`src/rtl/motion_pkg.sv`:
```
// Shared definitions for the motion threshold filter: display modes, the default
// overlay colour and the pixel pipeline latency.
package motion_pkg;

  typedef enum logic [1:0] {
    MODE_PASS    = 2'd0,
    MODE_OVERLAY = 2'd1,
    MODE_MASK    = 2'd2,
    MODE_DIFF    = 2'd3
  } mode_e;

  localparam int unsigned DEF_CH_W = 8;
  localparam logic [3*DEF_CH_W-1:0] DEF_OVERLAY = {{DEF_CH_W{1'b1}}, {(2*DEF_CH_W){1'b0}}};

  // Diff register + flag register + (RUN_LEN-1) cycles of run-filter look-ahead.
  function automatic int unsigned pipe_latency(input int unsigned run_len);
    return run_len + 1;
  endfunction

endpackage

```
`src/rtl/motion_run_filter.sv`:
```
// 1-D horizontal opening: a pixel survives iff it lies inside a run of at least
// RUN_LEN consecutive set flags. Marked output lags the registered flag by RUN_LEN-1.
module motion_run_filter #(
  parameter int unsigned RUN_LEN = 3
) (
  input  logic clk,
  input  logic rst,
  input  logic flag_i,
  output logic marked_o
);

  localparam int unsigned SrW = 2 * RUN_LEN - 1;

  logic [SrW-1:0] sr_q, sr_d;

  always_comb begin
    sr_d = (sr_q << 1) | SrW'(flag_i);
  end

  always_ff @(posedge clk or posedge rst) begin
    if (rst) begin
      sr_q <= '0;
    end else begin
      sr_q <= sr_d;
    end
  end

  // Centre pixel sits at sr_q[RUN_LEN-1]; every window j..j+RUN_LEN-1 with j < RUN_LEN covers it.
  always_comb begin
    marked_o = 1'b0;
    for (int j = 0; j < RUN_LEN; j++) begin
      marked_o = marked_o | (&sr_q[j +: RUN_LEN]);
    end
  end

endmodule

```
`src/rtl/motion_threshold_filter.sv`:
```
// Frame-differencing motion detector: |curr-prev| threshold, run filter, re-colouring
// and per-frame motion statistics, with configuration shadowed at vsync.
module motion_threshold_filter
  import motion_pkg::*;
#(
  parameter int unsigned        CH_W          = 8,
  parameter int unsigned        PIX_W         = 8,
  parameter int unsigned        RUN_LEN       = 3,
  parameter int unsigned        CNT_W         = 22,
  parameter logic [PIX_W-1:0]   DEF_THRESHOLD = PIX_W'(128),
  parameter logic [3*CH_W-1:0]  OVERLAY       = {{CH_W{1'b1}}, {(2*CH_W){1'b0}}}
) (
  input  logic                 clk,
  input  logic                 rst,
  input  logic [3*CH_W-1:0]    i_vid_data,
  input  logic                 i_vid_hsync,
  input  logic                 i_vid_vsync,
  input  logic                 i_vid_VDE,
  input  logic [PIX_W-1:0]     i_curr_grey,
  input  logic [PIX_W-1:0]     i_prev_grey,
  input  logic [PIX_W-1:0]     i_threshold,
  input  logic [CNT_W-1:0]     i_frame_thr,
  input  logic [1:0]           i_mode,
  output logic [3*CH_W-1:0]    o_vid_data,
  output logic                 o_vid_hsync,
  output logic                 o_vid_vsync,
  output logic                 o_vid_VDE,
  output logic [CNT_W-1:0]     o_motion_count,
  output logic                 o_motion_flag,
  output logic                 o_stats_valid
);

  localparam int unsigned DW  = 3 * CH_W;
  localparam int unsigned LAT = pipe_latency(RUN_LEN);

  typedef struct packed {
    logic [DW-1:0]    data;
    logic             hs;
    logic             vs;
    logic             vde;
    logic [PIX_W-1:0] diff;
  } pix_t;

  pix_t dl_q [LAT];
  pix_t dl_d [LAT];
  pix_t out;

  logic             vs_in_q;
  logic [PIX_W-1:0] thr_s_q, thr_s_d;
  logic [CNT_W-1:0] fthr_s_q, fthr_s_d;
  mode_e            mode_s_q, mode_s_d;

  logic             vs_out_q;
  logic             primed_q, primed_d;
  logic [CNT_W-1:0] count_q, count_d, count_inc;
  logic [CNT_W-1:0] fthr_frame_q, fthr_frame_d;
  logic [CNT_W-1:0] motion_count_q, motion_count_d;
  logic             motion_flag_q, motion_flag_d;
  logic             stats_valid_q, stats_valid_d;

  logic             flag_d;
  logic             marked;
  logic [CH_W-1:0]  diff_ch;
  logic             vs_rise_in, vs_rise_out;

  // dl_q[0] is the diff stage; dl_q[LAT-1] lines up with the run filter's centre pixel.
  always_comb begin
    dl_d[0].data = i_vid_data;
    dl_d[0].hs   = i_vid_hsync;
    dl_d[0].vs   = i_vid_vsync;
    dl_d[0].vde  = i_vid_VDE;
    dl_d[0].diff = (i_curr_grey >= i_prev_grey) ? (i_curr_grey - i_prev_grey)
                                                 : (i_prev_grey - i_curr_grey);
    for (int k = 1; k < LAT; k++) begin
      dl_d[k] = dl_q[k-1];
    end
  end

  always_ff @(posedge clk or posedge rst) begin
    if (rst) begin
      for (int k = 0; k < LAT; k++) begin
        dl_q[k] <= '0;
      end
    end else begin
      dl_q <= dl_d;
    end
  end

  assign out    = dl_q[LAT-1];
  assign flag_d = dl_q[0].vde && (dl_q[0].diff > thr_s_q);

  motion_run_filter #(
    .RUN_LEN (RUN_LEN)
  ) u_run_filter (
    .clk      (clk),
    .rst      (rst),
    .flag_i   (flag_d),
    .marked_o (marked)
  );

  // Shadow configuration, reloaded once per frame on the input vsync rise.
  assign vs_rise_in = i_vid_vsync & ~vs_in_q;

  always_comb begin
    thr_s_d  = thr_s_q;
    fthr_s_d = fthr_s_q;
    mode_s_d = mode_s_q;
    if (vs_rise_in) begin
      thr_s_d  = i_threshold;
      fthr_s_d = i_frame_thr;
      mode_s_d = mode_e'(i_mode);
    end
  end

  always_ff @(posedge clk or posedge rst) begin
    if (rst) begin
      vs_in_q  <= 1'b0;
      thr_s_q  <= DEF_THRESHOLD;
      fthr_s_q <= '1;
      mode_s_q <= MODE_PASS;
    end else begin
      vs_in_q  <= i_vid_vsync;
      thr_s_q  <= thr_s_d;
      fthr_s_q <= fthr_s_d;
      mode_s_q <= mode_s_d;
    end
  end

  // Diff view: MSB-align the grey difference into each colour channel.
  if (CH_W == PIX_W) begin : g_diff_eq
    assign diff_ch = out.diff;
  end else if (CH_W > PIX_W) begin : g_diff_pad
    assign diff_ch = {out.diff, {(CH_W-PIX_W){1'b0}}};
  end else begin : g_diff_trunc
    assign diff_ch = out.diff[PIX_W-1 -: CH_W];
  end

  always_comb begin
    o_vid_data = '0;
    if (out.vde) begin
      case (mode_s_q)
        MODE_PASS:    o_vid_data = out.data;
        MODE_OVERLAY: o_vid_data = marked ? OVERLAY : out.data;
        MODE_MASK:    o_vid_data = marked ? '1 : '0;
        MODE_DIFF:    o_vid_data = {3{diff_ch}};
        default:      o_vid_data = out.data;
      endcase
    end
  end

  assign o_vid_hsync = out.hs;
  assign o_vid_vsync = out.vs;
  assign o_vid_VDE   = out.vde;

  // Statistics. fthr_frame_q holds the frame threshold that was in force while the
  // frame being counted was streaming out; fthr_s_q already belongs to the next frame.
  assign vs_rise_out = out.vs & ~vs_out_q;
  assign count_inc   = (out.vde && marked && (count_q != '1)) ? count_q + CNT_W'(1) : count_q;

  always_comb begin
    count_d        = count_inc;
    fthr_frame_d   = fthr_frame_q;
    primed_d       = primed_q;
    motion_count_d = motion_count_q;
    motion_flag_d  = motion_flag_q;
    stats_valid_d  = 1'b0;
    if (vs_rise_out) begin
      count_d      = '0;
      fthr_frame_d = fthr_s_q;
      primed_d     = 1'b1;
      if (primed_q) begin
        motion_count_d = count_inc;
        motion_flag_d  = count_inc > fthr_frame_q;
        stats_valid_d  = 1'b1;
      end
    end
  end

  always_ff @(posedge clk or posedge rst) begin
    if (rst) begin
      vs_out_q       <= 1'b0;
      primed_q       <= 1'b0;
      count_q        <= '0;
      fthr_frame_q   <= '1;
      motion_count_q <= '0;
      motion_flag_q  <= 1'b0;
      stats_valid_q  <= 1'b0;
    end else begin
      vs_out_q       <= out.vs;
      primed_q       <= primed_d;
      count_q        <= count_d;
      fthr_frame_q   <= fthr_frame_d;
      motion_count_q <= motion_count_d;
      motion_flag_q  <= motion_flag_d;
      stats_valid_q  <= stats_valid_d;
    end
  end

  assign o_motion_count = motion_count_q;
  assign o_motion_flag  = motion_flag_q;
  assign o_stats_valid  = stats_valid_q;

endmodule

```
`config.mk`:
```
export PLATFORM = asap7
export DESIGN_NAME = motion_threshold_filter
export DESIGN_NICKNAME = d
export VERILOG_FILES = /design/src/rtl/motion_pkg.sv /design/src/rtl/motion_run_filter.sv /design/src/rtl/motion_threshold_filter.sv
export SDC_FILE = /design/constraint.sdc
export NUM_CORES = 1
export LEC_CHECK = 0
export ABC_CLOCK_PERIOD_IN_PS = 1420
export BUFFER_PORTS_ARGS = -buffer_cell BUFx2_ASAP7_75t_R
export CORE_AREA = 1.5 1.5 18.2 18.4
export CORNER = TC
export CTS_BUF_LIST = BUFx8_ASAP7_75t_R BUFx16f_ASAP7_75t_R
export CTS_CLUSTER_DIAMETER = 8
export DETAILED_ROUTE_END_ITERATION = 6
export DIE_AREA = 0 0 19.7 19.9
export GPL_TIMING_DRIVEN = 0
export PLACE_DENSITY = 0.8
export SETUP_SLACK_MARGIN = 30.0
export SYNTH_ARGS = -nofsm -noshare
export SYNTH_HDL_FRONTEND = slang
export SYNTH_SLANG_ARGS = --single-unit
export TNS_END_PERCENT = 50
```
`constraint.sdc`:
```
# times in ps, capacitances in fF
create_clock -name clk -period 1420 [get_ports clk]
set_input_delay 213 -clock clk [delete_from_list [all_inputs] [get_ports clk]]
set_output_delay 213 -clock clk [all_outputs]
set_load 10 [all_outputs]
```
==> Word-level counts from Yosys, hierarchy flattened <==
Cells that the tools add are included.
{ "totals": {"register_bits": 247, "latch_bits": 0, "mem_bits_rw": 0, "mem_bits_ro": 0, "inputBits": 77, "out_inout_bits": 51, "word_cells": 65, "memories": 0} }
{ "classes": {"addsub": 3, "mul": 0, "div_mod_pow": 0, "order_cmp": 3, "n_eq_ne": 4, "n_shift": 0, "muxes": 9, "bitwise_logic": 7, "reduce_logical": 8} }
{ "op_table": {"columns": ["cell", "count"], "rows": [
  ["$pmux 24 s4", 1],
  ["$mux 24", 3],
  ["$mux 22", 2],
  ["$add 22x1->22 const B", 1],
  ["$gt 22x22->1", 1],
  ["$ne 22x22->1 const B", 1],
  ["$sub 8x8->8", 2],
  ["$reduce_and 3->1", 3],
  ["$ge 8x8->1", 1],
  ["$gt 8x8->1", 1],
  ["$mux 8", 1],
  ["$or 5x1->5", 1],
  ["$eq 2x2->1 const B", 2],
  ["$logic_and 1x1->1", 3],
  ["$and 1x1->1", 2],
  ["$eq 2x1->1 const B", 1],
  ["$logic_not 2->1", 1],
  ["$mux 1", 2],
  ["$not 1->1", 2],
  ["$or 1x1->1", 2],
  ["$reduce_and 2->1", 1]
]} }

==> Longest topological paths before layout <==
Gate-level depths: netlist (run 1).
{ "depth": {"ltp_word": 7, "ltp_mapped": 12, "depth_no_buf": 10} }

==> Modules after synthesis <==
From an unflattened synthesis (run 1), not the netlist that was laid out.
{ "unflattened": {"hier_cells": 1009, "hier_area_um2": 162.625} }
{ "modules_own_cells": {"columns": ["mod", "n_inst", "cells_per_inst", "area_per_inst_um2"], "rows": [
  ["motion_threshold_filter", 1, 995, 160.176],
  ["motion_run_filter", 1, 14, 2.449]
]} }

==> Worst setup path before layout (run 1) <==
OpenSTA, ideal clock, no wires.
{ "synth_path": {"path_type": "input to register", "start": "in i_prev_grey[4]", "end": "reg dl_q, in the netlist dl_d[76]", "arrival_time_ps": 550.1, "setup_slack_ps": 851.0, "cell_stages": 12, "cell_sequence": "BUFx2 XNOR2x2 INVx1 OA33x2 OA31x2 AND4x1 OA21x2 BUFx3 AOI21x1 OA221x2 OR3x1 XNOR2x2"} }
{ "synth_lines": {"columns": ["item", "line", "text"], "rows": [
  ["from (decl)", "motion_threshold_filter.sv:20", "input logic [PIX_W-1:0] i_prev_grey,"],
  ["to (signal assigned)", "motion_threshold_filter.sv:85", "dl_q <= dl_d;"],
  ["to (decl)", "motion_threshold_filter.sv:44", "pix_t dl_q [LAT];"]
]} }

==> Worst setup path after layout (run 1) <==
{ "layout_path": {"start": "reg u_run_filter.sr_q[3]", "end": "out o_vid_data[10]"} }
{ "layout_via": {"elab_chain_len": 6} }
{ "layout_lines": {"columns": ["item", "line", "text"], "rows": [
  ["from (decl)", "motion_run_filter.sv:14", "logic [SrW-1:0] sr_q, sr_d;"],
  ["from (signal assigned)", "motion_run_filter.sv:24", "sr_q <= sr_d;"],
  ["$reduce_and 3->1", "motion_run_filter.sv:32", "marked_o = marked_o | (&sr_q[j +: RUN_LEN]);"],
  ["$or 1x1->1", "motion_run_filter.sv:32", null],
  ["$or 1x1->1 (*)", "motion_run_filter.sv:32", null],
  ["$mux 24, on equally long branches", "motion_threshold_filter.sv:144, motion_threshold_filter.sv:143", null],
  ["$pmux 24 s4 (*)", "motion_threshold_filter.sv:141", "case (mode_s_q)"],
  ["$mux 24 (*)", "motion_threshold_filter.sv:140", "if (out.vde) begin"],
  ["to (decl)", "motion_threshold_filter.sv:24", "output logic [3*CH_W-1:0] o_vid_data,"]
]} }
Mark *: on every way between the ends. The rest lies on a longest branch, timed or not.

==> results of run 1 <==
layer usage:
layer  part of all wire, %  up-vias
M7                    0.11        -
M6                       0        2
M5                     4.6        2
M4                     8.6      116
M3                      52      466
M2                      35     5469
M1                       -     3710
final timing paths:
kind	startpoint	endpoint	slack, ps	depth (start not counted)
worst max-delay path	u_run_filter.sr_q[3]	o_vid_data[10]	821	7
worst min-delay path	dl_d[43]	dl_d[8]	42	1
worst max register to register	count_q[11]	o_motion_flag	948	10
worst min register to register	dl_d[43]	dl_d[8]	42	1
max in group asynchronous	rst	fthr_frame_q[12]	1036	5
min in group asynchronous	rst	dl_d[85]	151	2
flip-flops by register name (all words and copies together) (netlist names), 2 cells and up:
name	count
fthr_frame_q	22
diff_ch	8
dl_q	24
u_run_filter.sr_q	5
thr_s_q	8
dl_d	104
o_motion_count	22
mode_s_q	2
fthr_s_q	22
count_q	22
area by class of cell:
| type | instances | area [µm²] | share of cell area [%] |
|---|---|---|---|
| tie | 247 | 10.8 | 5.59 |
| timing repair buffer | 130 | 10.8 | 5.60 |
| tap | 124 | 3.62 | 1.87 |
| multi-input combinational | 512 | 56.5 | 29.3 |
| inverter | 183 | 8.05 | 4.17 |
| clock buffer | 35 | 6.12 | 3.17 |
| clock inverter | 14 | 0.816 | 0.423 |
| buffer | 35 | 2.80 | 1.45 |
| sequential | 247 | 93.6 | 48.5 |
cells by family after synthesis:
| logic type | synth area share, % |
|---|---|
| xor gates and xnor gates | 4.33 |
| other | 0.0272 |
| and+or+nand+nor | 14.0 |
| adders and majority gates | 1.06 |
| AOI/OAI and AO/OA | 15.7 |
| buffers and inverters | 6.71 |
| DFF | 58.2 |
power groups by stage:
stage | sequential, mW | clock [mW] | combinational (mW)
2_1_floorplan | 0.197 | 0 | 0.0675
3_3_place_gp | 0.199 | 0 | 0.0790
3_5_place_dp | 0.197 | 0 | 0.0817
4_1_cts | 0.194 | 0.157 | 0.0818
5_1_grt | 0.195 | 0.164 | 0.0857
6_report | 0.194 | 0.156 | 0.0818
cell usage after synthesis, drive strengths merged (16+ instances only):
cell / instances / area [µm²]
XNOR2: 28 / 4.53
INV: 183 / 8.00
NAND2: 56 / 4.90
DFFASRHQN: 247 / 93.6
AND2: 53 / 4.64
AND3: 46 / 4.04
AOI21: 41 / 4.78
BUF: 35 / 2.80
OA21: 67 / 6.84
OR2: 19 / 1.66
OR3: 16 / 1.40
AO21: 38 / 3.32
NOR2: 25 / 2.25
critical path, delay by kind of cell, from the launching register on:
kind | cells | cell delay [ps]
compound gates | 2 | 62
buf+inv | 2 | 85
flops | 1 | 69
simple gates | 3 | 83
through the flow:
step / hold WS (ps) / instances / total power [mW]
after floorplan: 46.6 / 1224 / 0.264
after global placement: 46.7 / 1474 / 0.278
after detailed placement: 46.9 / 1478 / 0.279
after CTS: 42.6 / 1527 / 0.433
after global routing: 43.1 / 1527 / 0.445
final: 41.8 / 1527 / 0.431
==> flow_metrics.env, run 1 <==
export IMPL_status="completed"
export IMPL_yosys_cell_types_count=50
export IMPL_grt_setup_unrepaired="no"
export IMPL_die_w_um=19.7
export IMPL_critPathMaxFanout=10
export IMPL_antenna_left=0
export IMPL_p_sw_share_pct=29.9
export IMPL_grt_pass1_wl_um=4340
export IMPL_core_um2=279
export IMPL_fin_nets=1462
export IMPL_p_int_mw=0.302
export IMPL_drt_total_wl_um=2690
export IMPL_ios=128
export IMPL_die_area_um2=392
export IMPL_timing_fmax_mhz=1670
export IMPL_diodes=0
export IMPL_slew_headroom_pct=54.0
export IMPL_pre_cts_ws_ps=831
export IMPL_powerDensity_nw_per_um2=2230
export IMPL_path_class="register to primary output"
export IMPL_crit_slowest_cell="DFFASRHQNx1"
export IMPL_clock_power_share_pct=36.1
export IMPL_track_usage_pct=8.29
export IMPL_n_fill_cell=1394
export IMPL_dieHeight_um=19.9
export IMPL_gr_max_usage_layer="M2"
export IMPL_hold_violations=0
export IMPL_clock_sinks=247
export IMPL_p_sw_mw=0.129
export IMPL_final_cell_area_um2=193
export IMPL_final_cell_mix="DFFASRHQNx1, TIEHIx1, INVx1"
export IMPL_drive_gt1_share_pct=31.2
export IMPL_gr_usage_m4_pct=2.19
export IMPL_worst_pin_slew_ps=147
export IMPL_finalSetupViolCount=0
export IMPL_cts_tree="done"
export IMPL_synthCells=978
export IMPL_start_kind="register"
export IMPL_dr_wl_m3_um=1400
export IMPL_min_period_over_period_pct=42.1
export IMPL_yosysWarnings=1
export IMPL_cp_common_cell="BUFx2"
export IMPL_route_detailed_drc=0
export IMPL_drv_slew=0
export IMPL_synth_seq_cells=247
export IMPL_fin_ws_ps=821
export IMPL_via_per_inst=6.39
export IMPL_async_flop_share_pct=100
export IMPL_wl_m4_um=231
export IMPL_required_ps=1207
export IMPL_final_util_pct=69.2
export IMPL_overflow=0
export IMPL_vias=9765
export IMPL_netlist_area_um2=161
export IMPL_clockBufferDepth=3
export IMPL_p_seq_share_pct=44.9
export IMPL_p_leak_nw=128
export IMPL_ir_worst_vdd_mv=1.53
export IMPL_endpoint_kind="primary output"
export IMPL_clk_pin_slew_ps=15
export IMPL_dp_hpwl_um=2110
export IMPL_yosysSeqAreaShare_pct=58.2
export IMPL_drt_iter0_drc=327
export IMPL_arrival_ps=386
export IMPL_hold_class="register to register"
export IMPL_cts_setup_buffers=0
export IMPL_grt_max_degree=59
export IMPL_cts_resized_gates=0
export IMPL_m2_usage_pct=18.1
export IMPL_gp_congestion=0.570
export IMPL_pwr_share_comb_pct=19.0
export IMPL_ys_flop_type="DFFASRHQNx1"
export IMPL_timing_final_crit_period_ps=599
export IMPL_cts_hold_buf=0
export IMPL_postPlaceCellArea_um2=186
export IMPL_slowest_delay_ps=69
export IMPL_cts_buffers=29
export IMPL_path_cells="OR3x1 -> AND2x2 -> OAI21x1 -> BUFx2 -> OA21x2 -> NOR2x1 -> BUFx2"
export IMPL_grt_pass1_vias=9155
export IMPL_initial_core_util_pct=57.6
export IMPL_cts_max_level=1
export IMPL_wl_m2_um=930
export IMPL_avgRoutedWirePerCell_um=1.76
export IMPL_port_buffers=126
export IMPL_skew_ps=6.31
export IMPL_cap_viol_max_count=0
export IMPL_clk_latency_ps=85
export IMPL_first_pass_iters=4
export IMPL_cts_root_buffer="BUFx8"
export IMPL_synth_avg_cell_area_um2=0.165
export IMPL_finalSetupTns_ps=0
export IMPL_syn_to_final_growth_pct=20.0
export IMPL_grt_util_m3_pct=17.8
export IMPL_rows=62
No activity file was read; power rests on OpenSTA's default activity.
==> run 2: changes to the inputs <==
--- a/config.mk
+++ b/config.mk
@@ -5,16 +5,16 @@
 export SDC_FILE = /design/constraint.sdc
 export NUM_CORES = 1
 export LEC_CHECK = 0
-export ABC_CLOCK_PERIOD_IN_PS = 1420
+export ABC_CLOCK_PERIOD_IN_PS = 510
 export BUFFER_PORTS_ARGS = -buffer_cell BUFx2_ASAP7_75t_R
-export CORE_AREA = 1.5 1.5 18.2 18.4
+export CORE_AREA = 1.5 1.5 18.9 19.1
 export CORNER = TC
 export CTS_BUF_LIST = BUFx8_ASAP7_75t_R BUFx16f_ASAP7_75t_R
 export CTS_CLUSTER_DIAMETER = 8
 export DETAILED_ROUTE_END_ITERATION = 6
-export DIE_AREA = 0 0 19.7 19.9
+export DIE_AREA = 0 0 20.4 20.6
 export GPL_TIMING_DRIVEN = 0
-export PLACE_DENSITY = 0.8
+export PLACE_DENSITY = 0.78
 export SETUP_SLACK_MARGIN = 30.0
 export SYNTH_ARGS = -nofsm -noshare
 export SYNTH_HDL_FRONTEND = slang
==> constraint.sdc (replaced) <==
# times in ps, capacitances in fF
create_clock -name clk -period 510 [get_ports clk]
set_input_delay 76.5 -clock clk [delete_from_list [all_inputs] [get_ports clk]]
set_output_delay 76.5 -clock clk [all_outputs]
set_load 10 [all_outputs]
==> run 2 against run 1 <==
  * Critical path depth grew 4
  * Clock skew shrank 0.72 ps
  * Clock power grew to 2.9 times the previous value
  * Core utilization shrank 4.1 points
  * Combinational power grew to 2.8 times the previous value
  * Global-route usage shrank 0.45 points
  * Total power grew to 2.8 times the previous value
  * Hold slack lost 33 ps
  * Critical path type is now register to register
  * Sequential power grew to 2.8 times the previous value
  * Final cell count grew 2.4%
==> flow_metrics.env, run 2 (synthesis gave the netlist of run 1 again) <==
export IMPL_status="completed"
export IMPL_arrival_ps=530
export IMPL_finalSetupViolCount=0
export IMPL_ios=128
export IMPL_gp_congestion=0.539
export IMPL_grt_setup_unrepaired="no"
export IMPL_die_w_um=20.4
export IMPL_powerDensity_nw_per_um2=6240
export IMPL_hold_slack_ps=9.04
export IMPL_avgRoutedWirePerCell_um=1.74
export IMPL_first_pass_iters=4
export IMPL_finalPower_mw=1.22
export IMPL_drt_total_wl_um=2720
export IMPL_n_fill_cell=1512
export IMPL_required_ps=575
export IMPL_largest_reg_flops=104
export IMPL_slowest_delay_ps=63
export IMPL_port_buffers=126
export IMPL_min_period_over_period_pct=91.2
export IMPL_finalSetupTns_ps=0
export IMPL_fin_ws_ps=44.8
export IMPL_rrSetupSlack_ps=45
export IMPL_critPathMaxFanout=8
export IMPL_core_um2=300
export IMPL_clk_latency_ps=84
export IMPL_fin_nets=1492
export IMPL_overflow=0
export IMPL_clk_pin_slew_ps=16
export IMPL_cts_buffers=29
export IMPL_drv_slew=0
export IMPL_worstSetupStartpoint="count_q[9]"
export IMPL_clock_sinks=247
export IMPL_vias=9796
export IMPL_ir_worst_vdd_mv=2.40
export IMPL_worst_pin_slew_ps=241
export IMPL_rr_endpoint="o_motion_flag"
export IMPL_reg2reg_from="count_q[9]"
export IMPL_final_cell_mix="DFFASRHQNx1, TIEHIx1, INVx1"
export IMPL_diodes=0
export IMPL_timing_final_crit_period_ps=465
export IMPL_ff_latch_area_um2=93.6
export IMPL_antenna_left=0
export IMPL_endpoint="o_motion_flag"
export IMPL_hold_class="primary input to register"
export IMPL_track_usage_pct=7.84
export IMPL_path_cells="BUFx6f -> OR5x2 -> NOR3x2 -> AND4x1 -> XNOR2x1 -> OR2x2 -> AND4x1 -> AND5x2 -> AND5x2 -> AO221x1 -> AO22x2"
export IMPL_via_per_inst=6.26
export IMPL_timing_fmax_mhz=2150
export IMPL_drive_gt1_share_pct=32.8
export IMPL_pre_cts_ws_ps=41.3
export IMPL_p_leak_nw=130
export IMPL_endpoint_kind="register"
export IMPL_hold_violations=0
export IMPL_dieHeight_um=20.6
export IMPL_route_detailed_drc=0
export IMPL_cap_viol_max_count=0
export IMPL_skew_ps=5.60
export IMPL_die_area_um2=420
export IMPL_crit_slowest_cell="OR5x2"
export IMPL_multiInputGateArea_um2=56.5
export IMPL_syn_to_final_growth_pct=21.4
export IMPL_grt_pass1_wl_um=4420
export IMPL_rows=64
export IMPL_path_class="register to register"
export IMPL_stdcell_count=1564
export IMPL_clockBufferDepth=3
export IMPL_initial_core_util_pct=53.6
export IMPL_drt_iter0_drc=223
export IMPL_place_inst=1480
export IMPL_grt_max_degree=103
export IMPL_cts_root_buffer="BUFx8"
export IMPL_slew_headroom_pct=24.6
export IMPL_cts_max_level=1
export IMPL_dp_hpwl_um=2100
export IMPL_grt_pass1_vias=9220
export IMPL_cts_tree="done"
export IMPL_r2r_cells=11
export IMPL_start_kind="register"
run 2: how the worst min path moves through the flow:
| stage | startpoint | endpoint | slack (ps) | cells after the start |
|---|---|---|---|---|
| 2_1_floorplan | dl_d[0] | diff_ch[0] | 47 | 1 |
| 3_3_place_gp | dl_d[89] | dl_d[54] | 47 | 1 |
| 3_5_place_dp | dl_d[7] | diff_ch[7] | 47 | 1 |
| 4_1_cts | rst | o_stats_valid | 5 | 2 |
| 5_1_grt | i_vid_data[7] | dl_d[88] | 4 | 2 |
| 6_report | i_vid_data[7] | dl_d[88] | 9 | 2 |
run 2: report_power, final:
group	switching, mW	internal, mW	total (mW)
logic	0.129	0.100	0.229
registers	0.0347	0.505	0.540
clock network	0.194	0.257	0.451
run 2: critical path: cells and delay by family (launching register included):
kind / cells / cell delay (ps)
AOI/OAI and AO/OA: 2 / 51
xor gates and xnor gates: 1 / 29
and+or+nand+nor: 7 / 274
DFF: 1 / 62
buffers and inverters: 1 / 26
run 2: what timing repair did:
item	in CTS	in global routing
endpoints found under the setup margin	0	1
gates resized for setup	0	1
setup buffers	0	4
hold endpoints to repair	27	2
hold buffers	27	1
run 2: final cells by class:
cell class	count	area share (%)
inverters	183	4.15
flip-flops and latches	247	47.9
multi-input cells	512	28.9
well taps	128	1.91
repair buffers	160	6.37
clock inverters	14	0.380
clock buffers	38	3.40
tie cells	247	5.53
plain buffers	35	1.43
run 2: metal layers:
layer  global-route usage [%]  wire (µm)
M2                       17.0        946
M3                       17.0       1430
M4                       1.85        214
M5                       2.41        128
M6                          0          0
M7                          0          0
run 2: through the flow:
| stage | util, % | instance area [µm²] |
|---|---|---|
| 6_report | 65.1 | 195 |
| 5_1_grt | 65.1 | 195 |
| 4_1_cts | 64.9 | 195 |
| 3_5_place_dp | 61.8 | 186 |
| 3_3_place_gp | 61.5 | 185 |
| 2_1_floorplan | - | 172 |
==> run 3: changes to the inputs <==
--- a/config.mk
+++ b/config.mk
@@ -7,16 +7,18 @@
 export LEC_CHECK = 0
 export ABC_CLOCK_PERIOD_IN_PS = 510
 export BUFFER_PORTS_ARGS = -buffer_cell BUFx2_ASAP7_75t_R
-export CORE_AREA = 1.5 1.5 18.9 19.1
+export CORE_AREA = 1.5 1.5 19 19.2
 export CORNER = TC
 export CTS_BUF_LIST = BUFx8_ASAP7_75t_R BUFx16f_ASAP7_75t_R
 export CTS_CLUSTER_DIAMETER = 8
 export DETAILED_ROUTE_END_ITERATION = 6
-export DIE_AREA = 0 0 20.4 20.6
+export DIE_AREA = 0 0 20.5 20.7
 export GPL_TIMING_DRIVEN = 0
 export PLACE_DENSITY = 0.78
 export SETUP_SLACK_MARGIN = 30.0
 export SYNTH_ARGS = -nofsm -noshare
 export SYNTH_HDL_FRONTEND = slang
+export SYNTH_HIERARCHICAL = 1
+export SYNTH_MINIMUM_KEEP_SIZE = 0
 export SYNTH_SLANG_ARGS = --single-unit
 export TNS_END_PERCENT = 50
==> run 3 against run 2 <==
  * Total power shrank 1.6%
  * Core utilization decreased by 0.58 points
  * Critical path depth up 2
  * Combinational power is essentially flat
  * Final cell count grew 2.0%
  * Die area increased by 0.98%
  * Critical endpoint unchanged
  * Largest cell class unchanged
==> flow_metrics.env, run 3 <==
export IMPL_status="completed"
export IMPL_core_um2=306
export IMPL_slew_headroom_pct=55.6
export IMPL_synth_largest_area_cell="DFFASRHQNx1"
export IMPL_diodes=0
export IMPL_synth_top_area_share_pct=57.6
export IMPL_grt_max_degree=88
export IMPL_arrival_ps=538
export IMPL_netlist_area_um2=163
export IMPL_timing_final_crit_period_ps=475
export IMPL_powerDensity_nw_per_um2=6080
export IMPL_avgRoutedWirePerCell_um=1.77
export IMPL_die_w_um=20.5
export IMPL_clk_latency_ps=84
export IMPL_skew_ps=4.67
export IMPL_ir_worst_vdd_mv=2.13
export IMPL_clk_pin_slew_ps=15
export IMPL_endpoint_kind="register"
export IMPL_yosysWarnings=33
export IMPL_finalSetupViolCount=0
export IMPL_critPathMaxFanout=10
export IMPL_final_util_pct=64.5
export IMPL_antenna_left=0
export IMPL_cts_buffers=29
export IMPL_grt_setup_unrepaired="yes"
export IMPL_synth_seq_cells=247
export IMPL_drv_slew=0
export IMPL_min_period_over_period_pct=93.2
export IMPL_track_usage_pct=8.11
export IMPL_largest_reg_flops=104
export IMPL_wl_m4_um=239
export IMPL_rows=65
export IMPL_final_cell_area_um2=197
export IMPL_cts_tree="done"
export IMPL_path_class="register to register"
export IMPL_drive_gt1_share_pct=32.8
export IMPL_yosysSeqAreaShare_pct=57.6
export IMPL_vias=10100
export IMPL_ys_flop_type="DFFASRHQNx1"
export IMPL_crit_slowest_cell="DFFASRHQNx1"
export IMPL_p_leak_nw=133
export IMPL_die_area_um2=424
export IMPL_path_cells="OR2x2 -> AOI21x1 -> INVx2 -> OR4x1 -> AO21x1 -> BUFx4f -> OR2x6 -> XNOR2x2 -> AND2x2 -> AND4x1 -> AND2x2 -> AO221x1 -> AO221x1"
export IMPL_grt_pass1_wl_um=4580
export IMPL_dieHeight_um=20.7
export IMPL_finalSetupTns_ps=0
export IMPL_slowest_delay_ps=65
export IMPL_via_per_inst=6.35
export IMPL_rrSetupSlack_ps=35
export IMPL_worst_pin_slew_ps=142
export IMPL_clock_sinks=247
export IMPL_gp_congestion=0.576
export IMPL_grt_pass1_vias=9649
export IMPL_hold_violations=0
export IMPL_ios=128
export IMPL_dr_wl_m3_um=1480
export IMPL_clockBufferDepth=3
export IMPL_initial_core_util_pct=53.1
export IMPL_fin_nets=1526
export IMPL_timing_fmax_mhz=2100
export IMPL_overflow=0
export IMPL_port_buffers=125
export IMPL_hold_class="primary input to register"
export IMPL_async_flop_share_pct=100
export IMPL_drt_iter0_drc=245
export IMPL_syn_to_final_growth_pct=21.4
export IMPL_postPlaceCellArea_um2=187
export IMPL_dp_hpwl_um=2150
export IMPL_yosys_cell_types_count=40
export IMPL_wl_m2_um=969
export IMPL_synth_area_leaders="DFFASRHQNx1, INVx1, AO21x1"
export IMPL_cts_max_level=1
export IMPL_synth_common_cells="DFFASRHQNx1, INVx1, AO21x1"
export IMPL_drt_total_wl_um=2820
export IMPL_final_cell_mix="DFFASRHQNx1, TIEHIx1, BUFx2"
export IMPL_pre_cts_ws_ps=-0.572
export IMPL_cap_viol_max_count=0
export IMPL_cts_root_buffer="BUFx8"
export IMPL_first_pass_iters=4
export IMPL_start_kind="register"
export IMPL_fin_ws_ps=34.5
export IMPL_synth_avg_cell_area_um2=0.161
export IMPL_finalPower_mw=1.20
export IMPL_required_ps=573
export IMPL_synthCells=1009
export IMPL_synth_most_common_cell="DFFASRHQNx1"
export IMPL_route_detailed_drc=0
==> run 3: cell count changes after synthesis, sizes merged, moves of 4 or more <==
cell / change
OA211: +28
AO21: +27
NOR2: +18
OA21: -15
AND3: -8
AOI21: -8
INV: -8
OR3: +8
OR4: +8
AO22: -6
OA22: -5
AND5: -4
XNOR2: -4
==> run 3: metrics by stage <==
| stage | hold WS (ps) | instances |
|---|---|---|
| after floorplan | 46.6 | 1254 |
| after global placement | 46.8 | 1509 |
| after detailed placement | 46.9 | 1511 |
| after CTS | 7.09 | 1592 |
| after global routing | 5.24 | 1595 |
| final | 10.6 | 1595 |
==> run 3: timing repair <==
action / 4_1_cts / 5_1_grt
hold endpoints to repair: 27 / 0
pin swaps: 2 / 7
setup buffers: 7 / 2
gates cloned: 0 / 1
endpoints found under the setup margin: 11 / 11
hold buffers: 27 / 0
resized for setup: 4 / 4
==> run 3: report_power, final <==
part / switching, mW / internal [mW]
Combinational: 0.133 / 0.0992
Clock: 0.187 / 0.248
Sequential: 0.0295 / 0.504
Total: 0.349 / 0.851
==> run 3: final cells by class <==
type	instances	area, µm²
Timing Repair Buffer	164	12.9
Clock buffer	37	6.47
Clock inverter	10	0.481
Sequential cell	247	93.6
Buffer	37	2.93
Multi-Input combinational cell	548	58.6
Tie cell	247	10.8
Inverter	175	7.77
Tap cell	130	3.79
Fill cell	1539	109
==> run 3: critical path, delay by kind of cell (launching register included) <==
family / cells / cell delay (ps)
compound gates: 4 / 113
xor+xnor: 1 / 29
buf+inv: 2 / 51
flops: 1 / 65
simple gates: 6 / 194
==> run 3: cell families (layout without fill, tap and decap cells) <==
| kind of cell | count (synthesis) | count (layout) | share of synthesized area (%) |
|---|---|---|---|
| adder cells (fa/ha/maj) | 13 | 13 | 1.05 |
| flip-flops | 247 | 247 | 57.6 |
| buffers and inverters | 212 | 423 | 6.48 |
| AO/OA/AOI/OAI | 233 | 233 | 16.3 |
| AND/OR/NAND/NOR | 262 | 262 | 14.6 |
| XOR/XNOR | 40 | 40 | 3.94 |
| other | 2 | 247 | 0.0538 |
==> run 3: worst paths after layout <==
| kind | end | start | cells after the start |
|---|---|---|---|
| hold / removal | dl_d[103] | i_vid_data[22] | 2 |
| min in group asynchronous | u_run_filter/sr_q[0] | rst | 2 |
| hold reg to reg | diff_ch[4] | dl_d[4] | 1 |
| setup / recovery | o_motion_flag | u_run_filter/sr_q[3] | 13 |
| max in group asynchronous | fthr_s_q[2] | rst | 4 |
| setup reg to reg | o_motion_flag | u_run_filter/sr_q[3] | 13 |
==> run 3: per-layer routing <==
metal / track usage (%) / share of wire [%] / up-vias
M7: 0 / 0 / -
M6: 0 / 0 / 0
M5: 2.48 / 4.9 / 0
M4: 1.81 / 8.5 / 107
M3: 17.5 / 52 / 550
M2: 17.8 / 34 / 5556
M1: - / - / 3910
